[config.mk]
export PLATFORM = asap7
export DESIGN_NAME = uart_tx
export DESIGN_NICKNAME = d
export VERILOG_FILES = /design/src/rtl/uart_pkg.sv /design/src/rtl/uart_baud_tick.sv /design/src/rtl/uart_tx.sv
export SDC_FILE = /design/constraint.sdc
export NUM_CORES = 1
export LEC_CHECK = 0
export ABC_AREA = 1
export BUFFER_PORTS_ARGS = -buffer_cell BUFx2_ASAP7_75t_R
export CELL_PAD_IN_SITES_DETAIL_PLACEMENT = 1
export CELL_PAD_IN_SITES_GLOBAL_PLACEMENT = 1
export CORE_UTILIZATION = 45
export CORNER = TC
export DETAILED_ROUTE_END_ITERATION = 16
export GPL_TIMING_DRIVEN = 0
export PLACE_DENSITY = 0.9
export RECOVER_POWER = 25
export SETUP_SLACK_MARGIN = 15.0
export SLEW_MARGIN = 40
export SYNTH_ARGS = -nofsm -noshare
export SYNTH_HDL_FRONTEND = slang
export SYNTH_HIERARCHICAL = 1
export SYNTH_MINIMUM_KEEP_SIZE = 0
export SYNTH_SLANG_ARGS = --single-unit
[constraint.sdc]
# times in ps, capacitances in fF
create_clock -name clk -period 730 [get_ports clk]
set_input_delay 0 -clock clk [delete_from_list [all_inputs] [get_ports clk]]
set_output_delay 0 -clock clk [all_outputs]
set_load 3 [all_outputs]
[src/rtl/uart_pkg.sv]
// uart_pkg: state encoding and line constants shared by the UART transmitter and receiver.
package uart_pkg;

    typedef enum logic [1:0] {
        IDLE  = 2'd0,
        START = 2'd1,
        DATA  = 2'd2,
        STOP  = 2'd3
    } uart_state_t;

    localparam logic LINE_IDLE            = 1'b1;
    localparam int   DEFAULT_CLKS_PER_BIT = 868;

endpackage

[src/rtl/uart_baud_tick.sv]
// uart_baud_tick: bit-period counter 0..CLKS_PER_BIT-1 with a one-cycle tick at terminal count.
module uart_baud_tick import uart_pkg::*; #(
    parameter int CLKS_PER_BIT = DEFAULT_CLKS_PER_BIT
) (
    input  logic clk,
    input  logic rst,
    input  logic clr,
    output logic tick
);

    localparam int W = $clog2(CLKS_PER_BIT);

    logic [W-1:0] cnt;

    assign tick = cnt == W'(CLKS_PER_BIT - 1);

    always_ff @(posedge clk)
        cnt <= (rst || clr || tick) ? '0 : cnt + 1'b1;

endmodule

[src/rtl/uart_tx.sv]
// uart_tx: serial transmitter, start bit + LSB-first data + stop bit(s), valid/ready word input.
module uart_tx import uart_pkg::*; #(
    parameter int CLKS_PER_BIT = DEFAULT_CLKS_PER_BIT,
    parameter int DATA_BITS    = 8,
    parameter int STOP_BITS    = 1
) (
    input  logic                 clk,
    input  logic                 rst,
    input  logic [DATA_BITS-1:0] tx_data,
    input  logic                 tx_valid,
    output logic                 tx_ready,
    output logic                 txd,
    output logic                 busy
);

    localparam int BW = $clog2(DATA_BITS + 1);

    uart_state_t          state, state_n;
    logic [DATA_BITS-1:0] shift, shift_n;
    logic [BW-1:0]        bit_cnt, bit_n;
    logic                 txd_n, tick, last_data, last_stop;

    // Baud counter is held at zero while idle so every frame starts on a fresh bit period.
    uart_baud_tick #(.CLKS_PER_BIT(CLKS_PER_BIT)) u_baud (
        .clk  (clk),
        .rst  (rst),
        .clr  (state == IDLE),
        .tick (tick)
    );

    assign tx_ready  = state == IDLE;
    assign busy      = ~tx_ready;
    assign last_data = bit_cnt == BW'(DATA_BITS - 1);
    assign last_stop = bit_cnt == BW'(STOP_BITS - 1);

    always_ff @(posedge clk) begin
        if (rst) begin
            state   <= IDLE;
            shift   <= '0;
            bit_cnt <= '0;
            txd     <= LINE_IDLE;
        end else begin
            state   <= state_n;
            shift   <= shift_n;
            bit_cnt <= bit_n;
            txd     <= txd_n;
        end
    end

    // bit_cnt counts data bits in DATA and stop bits in STOP.
    always_comb begin
        state_n = state;
        shift_n = shift;
        bit_n   = bit_cnt;
        txd_n   = txd;
        case (state)
            IDLE: if (tx_valid) begin
                state_n = START;
                shift_n = tx_data;
                bit_n   = '0;
                txd_n   = 1'b0;
            end
            START: if (tick) begin
                state_n = DATA;
                txd_n   = shift[0];
            end
            DATA: if (tick) begin
                shift_n = shift >> 1;
                state_n = last_data ? STOP : DATA;
                bit_n   = last_data ? '0 : bit_cnt + 1'b1;
                txd_n   = last_data ? LINE_IDLE : shift[1];
            end
            STOP: if (tick) begin
                state_n = last_stop ? IDLE : STOP;
                bit_n   = last_stop ? '0 : bit_cnt + 1'b1;
            end
            default: state_n = IDLE;
        endcase
    end

endmodule
# == Yosys cells after proc, flatten, opt, wreduce, memory -nomap -nowiden ==
# Cells that the tools add are included.
# word_totals
regBits,25
latchBits,0
ram_bits,0
mem_bits_ro,0
input_bits,11
output_inout_bits,3
word_cells,49
memories,0
# op_classes
addsub,2
multipliers,0
div_mod_pow,0
magnitude_cmp,0
n_eq_ne,9
n_shift,0
mux,21
bitwise_logic,1
reduce_logical,11
# ops
cell,n
$mux W4,5
$mux W8,2
$pmux W8 S2,1
$pmux W4 S3,1
$reduce_and A4 Y1,3
$add A10 B1 Y10 const B,1
$eq A10 B10 Y1 const B,1
$mux W2,5
$pmux W2 S4,1
$ne A2 B1 Y1 const B,3
$reduce_bool A3 Y1,2
$mux W1,5
$add A4 B1 Y4 const B,1
$eq A2 B2 Y1 const B,2
$eq A4 B3 Y1 const B,1
$logic_not A4 Y1,1
$pmux W1 S3,1
$reduce_and A3 Y1,1
$eq A2 B1 Y1 const B,1
$logic_not A2 Y1,1
$logic_or A1 B1 Y1,2
$ne A2 B2 Y1 const B,1
$reduce_bool A2 Y1,1
$not A1 Y1,1

# == Longest topological paths before layout ==
# Gate-level depths: netlist of run 1.
# logic_depth
depth_word,4
mapped_depth,10
mapped_depth_nobuf,8

# == Hierarchy ==
# The synthesis of run 1 kept the hierarchy.
# modules_own_cells
module,instances,cells_each,area_each_um2,seq_area_each_um2
uart_tx,1,123,14.828,4.374
uart_baud_tick,1,66,8.792,2.916

# == Worst setup path after synthesis of run 1 ==
# No wires, ideal clock.
# synth_timing
path_kind,register to register
startpoint,reg u_baud.cnt[1]
endpoint,reg shift[5]
setup_time_ps,18.8
t_arrival_ps,279.7
t_required_ps,711.2
path_slack_ps,431.5
stages_incl_launch_ff,10
path_buffers,1
period_less_slack_ps,298.5
path_cell_list,DFFHQNx1 NOR2x2 AND3x1 AND4x1 INVx1 NOR2x2 NOR2x2 BUFx12f AO21x2 NOR2x2
# synth_between
elab_chain_cells,3
# synth_rtl
item,line,text
"start, declared",uart_baud_tick.sv:13,logic [W-1:0] cnt;
"start signal, assigned",uart_baud_tick.sv:18,cnt <= (rst || clr || tick) ? '0 : cnt + 1'b1;
$eq A10 B10 Y1,uart_baud_tick.sv:15,assign tick = cnt == W'(CLKS_PER_BIT - 1);
via tick,uart_tx.sv:21,"logic txd_n, tick, last_data, last_stop;"
$ne A2 B1 Y1 (no source line),n/a,
$reduce_and A3 Y1 (no source line),n/a,
"end signal, assigned",uart_tx.sv:44,shift <= shift_n;
"end, declared",uart_tx.sv:19,"logic [DATA_BITS-1:0] shift, shift_n;"
# The timed path passes the listed nets, and every way through them passes these cells.
# A chain may end at the register's enable or synchronous reset.

# == Worst setup path after layout of run 1 ==
# layout_timing
startpoint,reg u_baud.cnt[1]
endpoint,reg shift[4]
# Same word-level chain as after synthesis.

==> results of run 1 <==
layout make-up:
| class | instances | area (um^2) |
|---|---|---|
| plain buffers | 7 | 0.9185 |
| inverters | 23 | 1.064 |
| fillers | 370 | 22.77 |
| clock buffers | 4 | 0.4228 |
| repair buffers | 31 | 2.260 |
| multi-input cells | 134 | 14.17 |
| well taps | 52 | 1.516 |
| flip-flops and latches | 25 | 7.290 |
synth_stat cells:
library cell  count
NOR2x1           41
DFFHQNx1         25
NAND2x1          21
INVx1            19
AOI21x1          15
AO21x1           14
OAI21x1          12
NOR2x2            7
BUFx6f            4
INVx2             4
AO21x2            3
NAND3x1           3
XOR2x2            3
AND3x1            2
NOR3x1            2
AND2x4            1
AND3x4            1
AND4x1            1
BUFx12f           1
BUFx2             1
BUFx4f            1
NAND2x2           1
NAND3x2           1
OA21x2            1
OAI22x1           1
OR2x2             1
OR3x1             1
XNOR2x2           1
XOR2x1            1
layer usage:
layer / up-vias / wire, um
M5: 0 / 13
M1: 664 / -
M7: - / 0
M3: 34 / 209
M4: 15 / 15
M2: 842 / 164
M6: 0 / 0
repair_timing:
item                                    CTS  global route
resized for setup                         0             0
hold buffers                             18             0
endpoints found under the setup margin    0             0
hold endpoints to repair                 13             0
cells by family after synthesis:
logic type / after synthesis / synth area share, %
compound gates: 46 / 20.86
xor+xnor: 5 / 3.457
buf+inv: 30 / 8.889
flops: 25 / 30.86
simple gates: 83 / 35.93
worst reg2reg max path: cells and delay by family, from the launching register on:
| kind | cells | stage delay [ps] |
|---|---|---|
| compound gates | 1 | 30 |
| buf+inv | 2 | 55 |
| simple gates | 6 | 145 |
| flops | 1 | 82 |
per-stage QoR:
stage / hold WS, ps / setup WS, ps / util (%) / total power (W) / instance area [um^2]
after floorplan: 9.229 / 431.5 / - / 0.00006667 / 23.62
after global placement: 28.12 / 413.1 / 51.74 / 0.00007002 / 26.08
after detailed placement: 28.64 / 412.3 / 51.74 / 0.00007028 / 26.08
after CTS: 1.750 / 408.6 / 55.18 / 0.00009378 / 27.82
after global routing: 4.708 / 395.4 / 54.83 / 0.00009544 / 27.64
final: 1.847 / 408.3 / 54.83 / 0.00009307 / 27.64
path summary, 6_finish.rpt:
kind,start,endpoint,slack [ps],depth (start not counted)
setup / recovery,u_baud/cnt[1],shift[4],408,9
hold / removal,tx_data[6],shift[6],2,5
setup reg to reg,u_baud/cnt[1],shift[4],408,9
hold reg to reg,txd,txd,64,3
state kept, by name (all words and copies together) (netlist names):
| signal | cells |
|---|---|
| u_baud/cnt | 10 |
| shift | 8 |
| bit_cnt | 4 |
| txd | 1 |
| state | 2 |
power by group through the flow:
stage                     Sequential [W]  Combinational [W]  Clock [W]
after floorplan                0.0000466          0.0000201          0
after global placement         0.0000467          0.0000233          0
after detailed placement       0.0000468          0.0000235          0
after CTS                      0.0000449          0.0000254  0.0000235
after global routing           0.0000450          0.0000261  0.0000243
final                          0.0000449          0.0000248  0.0000234
==> impl_metrics.yaml, run 1 <==
grt:
  use_m4_pct: 1.228
  use_m3_pct: 12.85
  grt_overflow: 0
  grt_pass1_wl_um: 697
  grt_busiest_layer: "M2"
  grt_max_degree: 15
  grt.m2_usage_pct: 13.84
  grt_usage_pct: 6.239
  grt_pass1_vias: 1616
sta:
  post-route-min-period_ps: 321.7
  fin_crit_sh_pct: 44.06
  max-slew-margin-rel_pct: 74.01
  hold_viol_final: 0
  rsz0062_at_grt: "false"
  drv_slew: 0
  worst_pin_slew_ps: 83.18
  finalSetupTns_ps: 0
  fin_skew_ps: 4.767
  setup_viol: 0
  max_freq_mhz: 3109
clock_network:
  clockBufferDepth: 2
  cts_setup_buffers: 0
  cts_tree: "done"
  cts-htree-levels: 1
  cts_sinks: 25
  clk_latency_ps: 52
  cts_buffers: 3
  root_buffer: "BUFx2"
  clk_pin_slew_ps: 46
power_and_ir_drop:
  powerDensity_mw_per_mm2: 3367
  seqPwrFrac_pct: 48.2
  p_leak_nw: 22.34
  power_frac_clock_pct: 25.1
  p_sw_share_pct: 31.17
  intPower_w: 0.00006404
  p_comb_share_pct: 26.7
  switchingPower_w: 0.00002901
  irDropWorstVdd_v: 0.0009868
synth:
  synth_area_um2: 23.62
  synth_seq_cells: 25
  yosysWarningCount: 33
  postSynthCellCount: 189
  synth_area_leaders: "DFFHQNx1 (31%), NOR2x1 (15%), NAND2x1 (7.8%), AOI21x1 (7.4%), OAI21x1 (5.9%)"
  yosysTopAreaCellShare_pct: 30.86
  syn_nets: 200
  yosysTopAreaCell: "DFFHQNx1"
  syn_area_per_cell_um2: 0.1250
  synth-seq-area-share_pct: 30.86
  ys_types: 29
worst_setup_path:
  crit_slowest_cell: "DFFHQNx1"
  cp_top_family: "simple AND/OR/NAND/NOR gates"
  crit_required_ps: 773
  crit_fanout: 10
  crit_top_cell: "NOR2x2"
  critPathLaunchType: "flop"
  crit_type: "flop to flop"
  path_buf_inv: 2
  crit_arrival_ps: 364
  cpPeakStageDelay_ps: 82
  cp_cell_sequence: "NOR2x2 -> AND3x1 -> AND4x1 -> INVx1 -> NOR2x2 -> NOR2x2 -> BUFx12f -> AO21x2 -> NOR2x2"
  endpoint_kind: "flop"
place:
  post-place-cells: 254
  portBuffers: 13
  gp_congestion: 0.4907
  dp_hpwl_um: 278.3
drt:
  wl_um: 403
  dr.pass1.iters: 3
  wl_per_cell_um: 1.460
  viasPerCell: 5.634
  drtIter0Drc: 23
  vias: 1555
  drc: 0
  ant_nets: 0
die:
  die_y_um: 9.244
  start_util_pct: 46.85
  rows: 26
  core_um2: 50.42
  io_pins: 14
  die-area_um2: 85.45
  die_w_um: 9.244
finish:
  area_growth_pct: 17.04
  antenna_cells: 0
  layout_commonest_cell: "NOR2x1"
  stdcell_count: 276
  final_cell_mix: "NOR2x1 (41), BUFx2 (37), DFFHQNx1 (25)"
  drive_gt1_share_pct: 29.46
  fin_nets: 236
run:
  max_cap_violations: 0
hold_path:
  hold_class: "input pin to flop"
run_status:
  status: "finished clean"
Power figures use the tool's default switching activity.
==> inputs of run 2 (changes only) <==
- CORE_UTILIZATION: 45 -> 43
- clock period: 730 -> 270 ps (I/O delays scaled with it)
==> run 2 against run 1 <==
Effect of this change: the flow now finishes with violations (negative setup slack); global-route usage grew 0.96 points; cell count grew 5.1%; non-clock buffer count grew 12; clock skew grew 3.1 ps.
==> impl_metrics.yaml, run 2 (synthesized netlist as in run 1, its figures left out) <==
worst_setup_path:
  critPathLaunchType: "flop"
  cp_cell_sequence: "BUFx6f -> NOR2x2 -> AND3x1 -> AND4x1 -> INVx2 -> NOR2x2 -> NOR2x2 -> BUFx12f -> AO21x2 -> NOR2x2"
  crit_type: "flop to flop"
  crit_required_ps: 319
  cp_top_family: "simple AND/OR/NAND/NOR gates"
  rr_endpoint: "shift[6]"
  crit_fanout: 7
  crit_arrival_ps: 328
  r2r_cells: 10
  r2r_start: "u_baud/cnt[0]"
  cpPeakStageDelay_ps: 63
  endpoint_kind: "flop"
  reg2reg_slack_ps: -10
  crit_slowest_cell: "DFFHQNx1"
  crit_top_cell: "NOR2x2"
  path_buf_inv: 3
clock_network:
  cts-htree-levels: 1
  cts_tree: "done"
  clk_latency_ps: 56
  root_buffer: "BUFx2"
  cts_sinks: 25
  clockBufferDepth: 2
  cts_buffers: 3
  clk_pin_slew_ps: 51
sta:
  fin_crit_sh_pct: 103.5
  hold_viol_final: 0
  post-route-min-period_ps: 279.6
  setup_viol: 12
  hold_ws_ps: 1.333
  max_freq_mhz: 3577
  rsz0062_at_grt: "true"
  max-slew-margin-rel_pct: 82.01
  worst_pin_slew_ps: 57.57
  fin_skew_ps: 7.860
  drv_slew: 0
  setup_slack_ps: -9.578
die:
  die-area_um2: 88.57
  rows: 27
  core_um2: 53.54
  io_pins: 14
  die_w_um: 9.411
  start_util_pct: 44.12
  die_y_um: 9.411
drt:
  ant_nets: 0
  wl_per_cell_um: 1.741
  dr.pass1.iters: 3
  viasPerCell: 5.745
  drc: 0
  drtIter0Drc: 11
  vias: 1666
  wl_um: 505
run_status:
  violations: "negative setup slack"
  status: "finished with violations"
finish:
  layout_commonest_cell: "NOR2x1"
  fin_nets: 248
  max_flop_register: "u_baud/cnt"
  largest_reg_flops: 10
  antenna_cells: 0
  reg_top3: "u_baud/cnt: 10 flops, shift: 8 flops, bit_cnt: 4 flops"
  area_growth_pct: 23.89
  final_cell_mix: "NOR2x1 (40), BUFx2 (36), DFFHQNx1 (24)"
  drive_gt1_share_pct: 35.17
power_and_ir_drop:
  switchingPower_w: 0.00008376
  intPower_w: 0.0001788
  power_frac_clock_pct: 24.6
  p_sw_share_pct: 31.90
  p_comb_share_pct: 29.1
  p_leak_nw: 25.16
  seqPwrFrac_pct: 46.3
  powerDensity_mw_per_mm2: 8973
  irDropWorstVdd_v: 0.002393
hold_path:
  hold_path_end: "shift[5]"
  hold_depth: 5
  min_from: "tx_data[5]"
  hold_class: "input pin to flop"
place:
  gp_congestion: 0.5284
  dp_hpwl_um: 292.5
  place_ws_ps: -36.38
  portBuffers: 13
grt:
  grt_overflow: 0
  grt_pass1_vias: 1753
  grt_pass1_wl_um: 785
  grt_max_degree: 15
  grt_usage_pct: 7.197
run:
  max_cap_violations: 0
[run 2: changes by cell type in the layout (fill, tap and decap cells not counted)]
cell      before  now
BUFx6f         3    7
NAND3x2        1    2
BUFx4f         0    1
BUFx3          0    8
INVx1         19   17
NOR2x1        41   40
BUFx2         37   36
INVx2          4    6
DFFHQNx1      25   24
NAND3x1        3    2
NOR2x2         7    8
DFFHQNx2       0    1
[run 2: metal layers]
layer	wire length [um]	GRT usage [%]	part of all wire, %
M4	18	1.490	3.6
M7	0	0	0
M5	19	2.775	3.8
M6	0	0	0
M2	184	13.49	36
M3	282	16.71	56
[run 2: area by class of cell]
cell class                 count  area [um^2]
sequential                    25        7.305
inverter                      23        1.094
tap                           54        1.575
fill                         392        24.28
buffer                         7        1.035
multi-input combinational    134        14.36
timing repair buffer          43        3.470
clock buffer                   4       0.4228
[run 2: stage by stage]
stage | utilization, % | area (um^2) | instances | total power, W | TNS, ps
floorplan | - | 23.63 | 189 | 0.0001802 | -50.93
global placement | 48.86 | 26.16 | 256 | 0.0001895 | -171.1
detailed placement | 48.86 | 26.16 | 256 | 0.0001902 | -227.2
CTS | 54.06 | 28.94 | 287 | 0.0002590 | -22.25
global route | 54.66 | 29.26 | 290 | 0.0002690 | -175.6
finish | 54.66 | 29.26 | 290 | 0.0002626 | -69.30
[run 2: how the worst max path moves through the flow]
| stage | from | end | slack (ps) | depth (start not counted) |
|---|---|---|---|---|
| detailed placement | u_baud/cnt[1] | shift[6] | -36 | 9 |
| global route | u_baud/cnt[0] | shift[2] | -19 | 10 |
| floorplan | u_baud/cnt[1] | shift[5] | -17 | 9 |
| global placement | u_baud/cnt[1] | shift[5] | -32 | 9 |
| CTS | u_baud/cnt[0] | shift[6] | -4 | 10 |
| finish | u_baud/cnt[0] | shift[6] | -10 | 10 |
[run 2: tightest hold or removal path, stage by stage]
cell	delay, ps
BUFx2	15
BUFx2	18
AO21x1	21
NOR2x1	13
NOR2x2	12
[run 2: timing repair]
item | 4_1_cts | 5_1_grt
setup endpoints to repair | 15 | 14
setup buffers | 9 | 2
hold buffers | 18 | 1
gates resized for setup | 3 | 1
pin swaps | 2 | 4
hold endpoints to repair | 13 | 1
[run 2: power groups by stage]
stage,Sequential [W],Combinational (W),Clock [W]
2_1_floorplan,0.000126,0.0000542,0
3_3_place_gp,0.000126,0.0000633,0
3_5_place_dp,0.000126,0.0000637,0
4_1_cts,0.000121,0.0000748,0.0000629
5_1_grt,0.000122,0.0000792,0.0000679
6_report,0.000122,0.0000765,0.0000645
==> inputs of run 3 (changes only) <==
- MAX_ROUTING_LAYER: default -> M5
==> run 3 against run 2 <==
Effect of this change: the run still ends with negative setup slack unresolved; sequential cell count stayed put; wire length is 0.20% lower; critical path depth stayed put; die area stayed put; non-clock buffer count stayed put; total power hardly changed; critical path type unchanged; critical endpoint unchanged; highest routed layer unchanged.
==> impl_metrics.yaml, run 3 (synthesized netlist as in run 1, its figures left out) <==
run_status:
  status: "finished with violations"
  violations: "negative setup slack"
grt:
  grt_overflow: 0
  grt_pass1_wl_um: 787
  grt_max_degree: 15
  grt_usage_pct: 9.366
  grt_pass1_vias: 1743
worst_setup_path:
  reg2reg_slack_ps: -9
  rr_endpoint: "shift[6]"
  r2r_start: "u_baud/cnt[0]"
  endpoint_kind: "flop"
  setup.worst_path.start: "u_baud/cnt[0]"
  crit_type: "flop to flop"
  r2r_cells: 10
  endpoint: "shift[6]"
  crit_required_ps: 319
  crit_arrival_ps: 328
  crit_fanout: 7
  critPathLaunchType: "flop"
place:
  place_area_um2: 26.16
  dp_hpwl_um: 292.5
  gp_congestion: 0.5235
  portBuffers: 13
  post-place-cells: 256
  place_ws_ps: -36.47
drt:
  wl_per_cell_um: 1.738
  dr_wl_m4_um: 15
  routed.top_layer: "M5"
  drc: 0
  wl_m2_um: 186
  ant_nets: 0
  dr_wl_m3_um: 283
  vias: 1667
  dr.pass1.iters: 2
  viasPerCell: 5.748
  wl_um: 504
  drtIter0Drc: 7
sta:
  setup_slack_ps: -8.822
  drv_slew: 0
  max-slew-margin-rel_pct: 81.76
  worst_pin_slew_ps: 58.36
  max_freq_mhz: 3587
  fin_skew_ps: 7.990
  post-route-min-period_ps: 278.8
  fin_crit_sh_pct: 103.3
  hold_viol_final: 0
  setup_viol: 12
  rsz0062_at_grt: "true"
finish:
  fillerInstances: 392
  stdcell_count: 290
  layout_commonest_cell: "NOR2x1"
  multi_input_area_um2: 14.36
  reg_top3: "u_baud/cnt: 10 flops, shift: 8 flops, bit_cnt: 4 flops"
  area_growth_pct: 23.89
  fin_nets: 248
  antenna_cells: 0
  stdcell_area_um2: 29.26
  drive_gt1_share_pct: 35.17
  seqCellArea_um2: 7.305
  final_cell_mix: "NOR2x1 (40), BUFx2 (36), DFFHQNx1 (24)"
  max_flop_register: "u_baud/cnt"
  largest_reg_flops: 10
die:
  io_pins: 14
  core_um2: 53.54
  die_w_um: 9.411
  start_util_pct: 44.12
  die-area_um2: 88.57
  rows: 27
  die_y_um: 9.411
power_and_ir_drop:
  p_comb_share_pct: 29.1
  powerDensity_mw_per_mm2: 8977
  irDropWorstVdd_v: 0.002393
  p_sw_share_pct: 31.92
  p_leak_nw: 25.16
  intPower_w: 0.0001788
  switchingPower_w: 0.00008384
  power_frac_clock_pct: 24.6
  seqPwrFrac_pct: 46.3
clock_network:
  cts_sinks: 25
  clk_latency_ps: 56
  clk_pin_slew_ps: 52
  cts-htree-levels: 1
  root_buffer: "BUFx2"
  clockBufferDepth: 2
  cts_tree: "done"
  cts_buffers: 3
run:
  max_cap_violations: 0
hold_path:
  hold_class: "input pin to flop"
  min_from: "tx_data[5]"
-- run 3: power by group through the flow --
stage | clock [W] | combinational (W) | sequential, W
global route | 0.0000679 | 0.0000792 | 0.000122
floorplan | 0 | 0.0000542 | 0.000126
detailed placement | 0 | 0.0000637 | 0.000126
CTS | 0.0000629 | 0.0000748 | 0.000121
global placement | 0 | 0.0000633 | 0.000126
finish | 0.0000646 | 0.0000764 | 0.000122
-- run 3: stage by stage --
stage | util [%] | power (W) | setup TNS [ps] | hold slack, ps
2_1_floorplan | - | 0.0001802 | -50.93 | 9.229
3_3_place_gp | 48.86 | 0.0001895 | -172.0 | 28.28
3_5_place_dp | 48.86 | 0.0001902 | -228.0 | 28.31
4_1_cts | 54.06 | 0.0002590 | -22.80 | 0.2883
5_1_grt | 54.66 | 0.0002690 | -175.6 | -0.2720
6_report | 54.66 | 0.0002627 | -64.60 | 0.6276
-- run 3: layer usage --
layer	vias up	global-route usage, %
M1	686	-
M6	0	-
M3	47	16.85
M7	-	-
M4	17	1.444
M5	0	2.580
M2	917	13.57
-- run 3: cell type report --
type / count / share of cell area, %
timing repair buffer: 43 / 11.86
buffer: 7 / 3.538
sequential: 25 / 24.96
inverter: 23 / 3.737
multi-input combinational: 134 / 49.08
clock buffer: 4 / 1.445
tap: 54 / 5.381
-- run 3: worst max-delay path: stages, from the launching register on --
cell and delay (ps):
DFFHQNx1 63, BUFx6f 23, NOR2x2 10, AND3x1 25
AND4x1 36, INVx2 19, NOR2x2 17, NOR2x2 16
BUFx12f 22, AO21x2 28, NOR2x2 11
-- run 3: worst min-delay path by stage --
stage / end / slack (ps) / depth (start not counted)
final: shift[5] / 0.6 / 5
after global routing: shift[5] / -0.3 / 5
after CTS: shift[5] / 0.3 / 5
after detailed placement: shift[7] / 28 / 3
after global placement: shift[7] / 28 / 3
after floorplan: shift[0] / 9 / 2
-- run 3: timing repair --
item                       in CTS  in global routing
gates resized for setup         3                  1
setup buffers                   9                  2
hold endpoints to repair       13                  1
hold buffers                   18                  1
pin swaps                       2                  4
setup endpoints to repair      15                 14
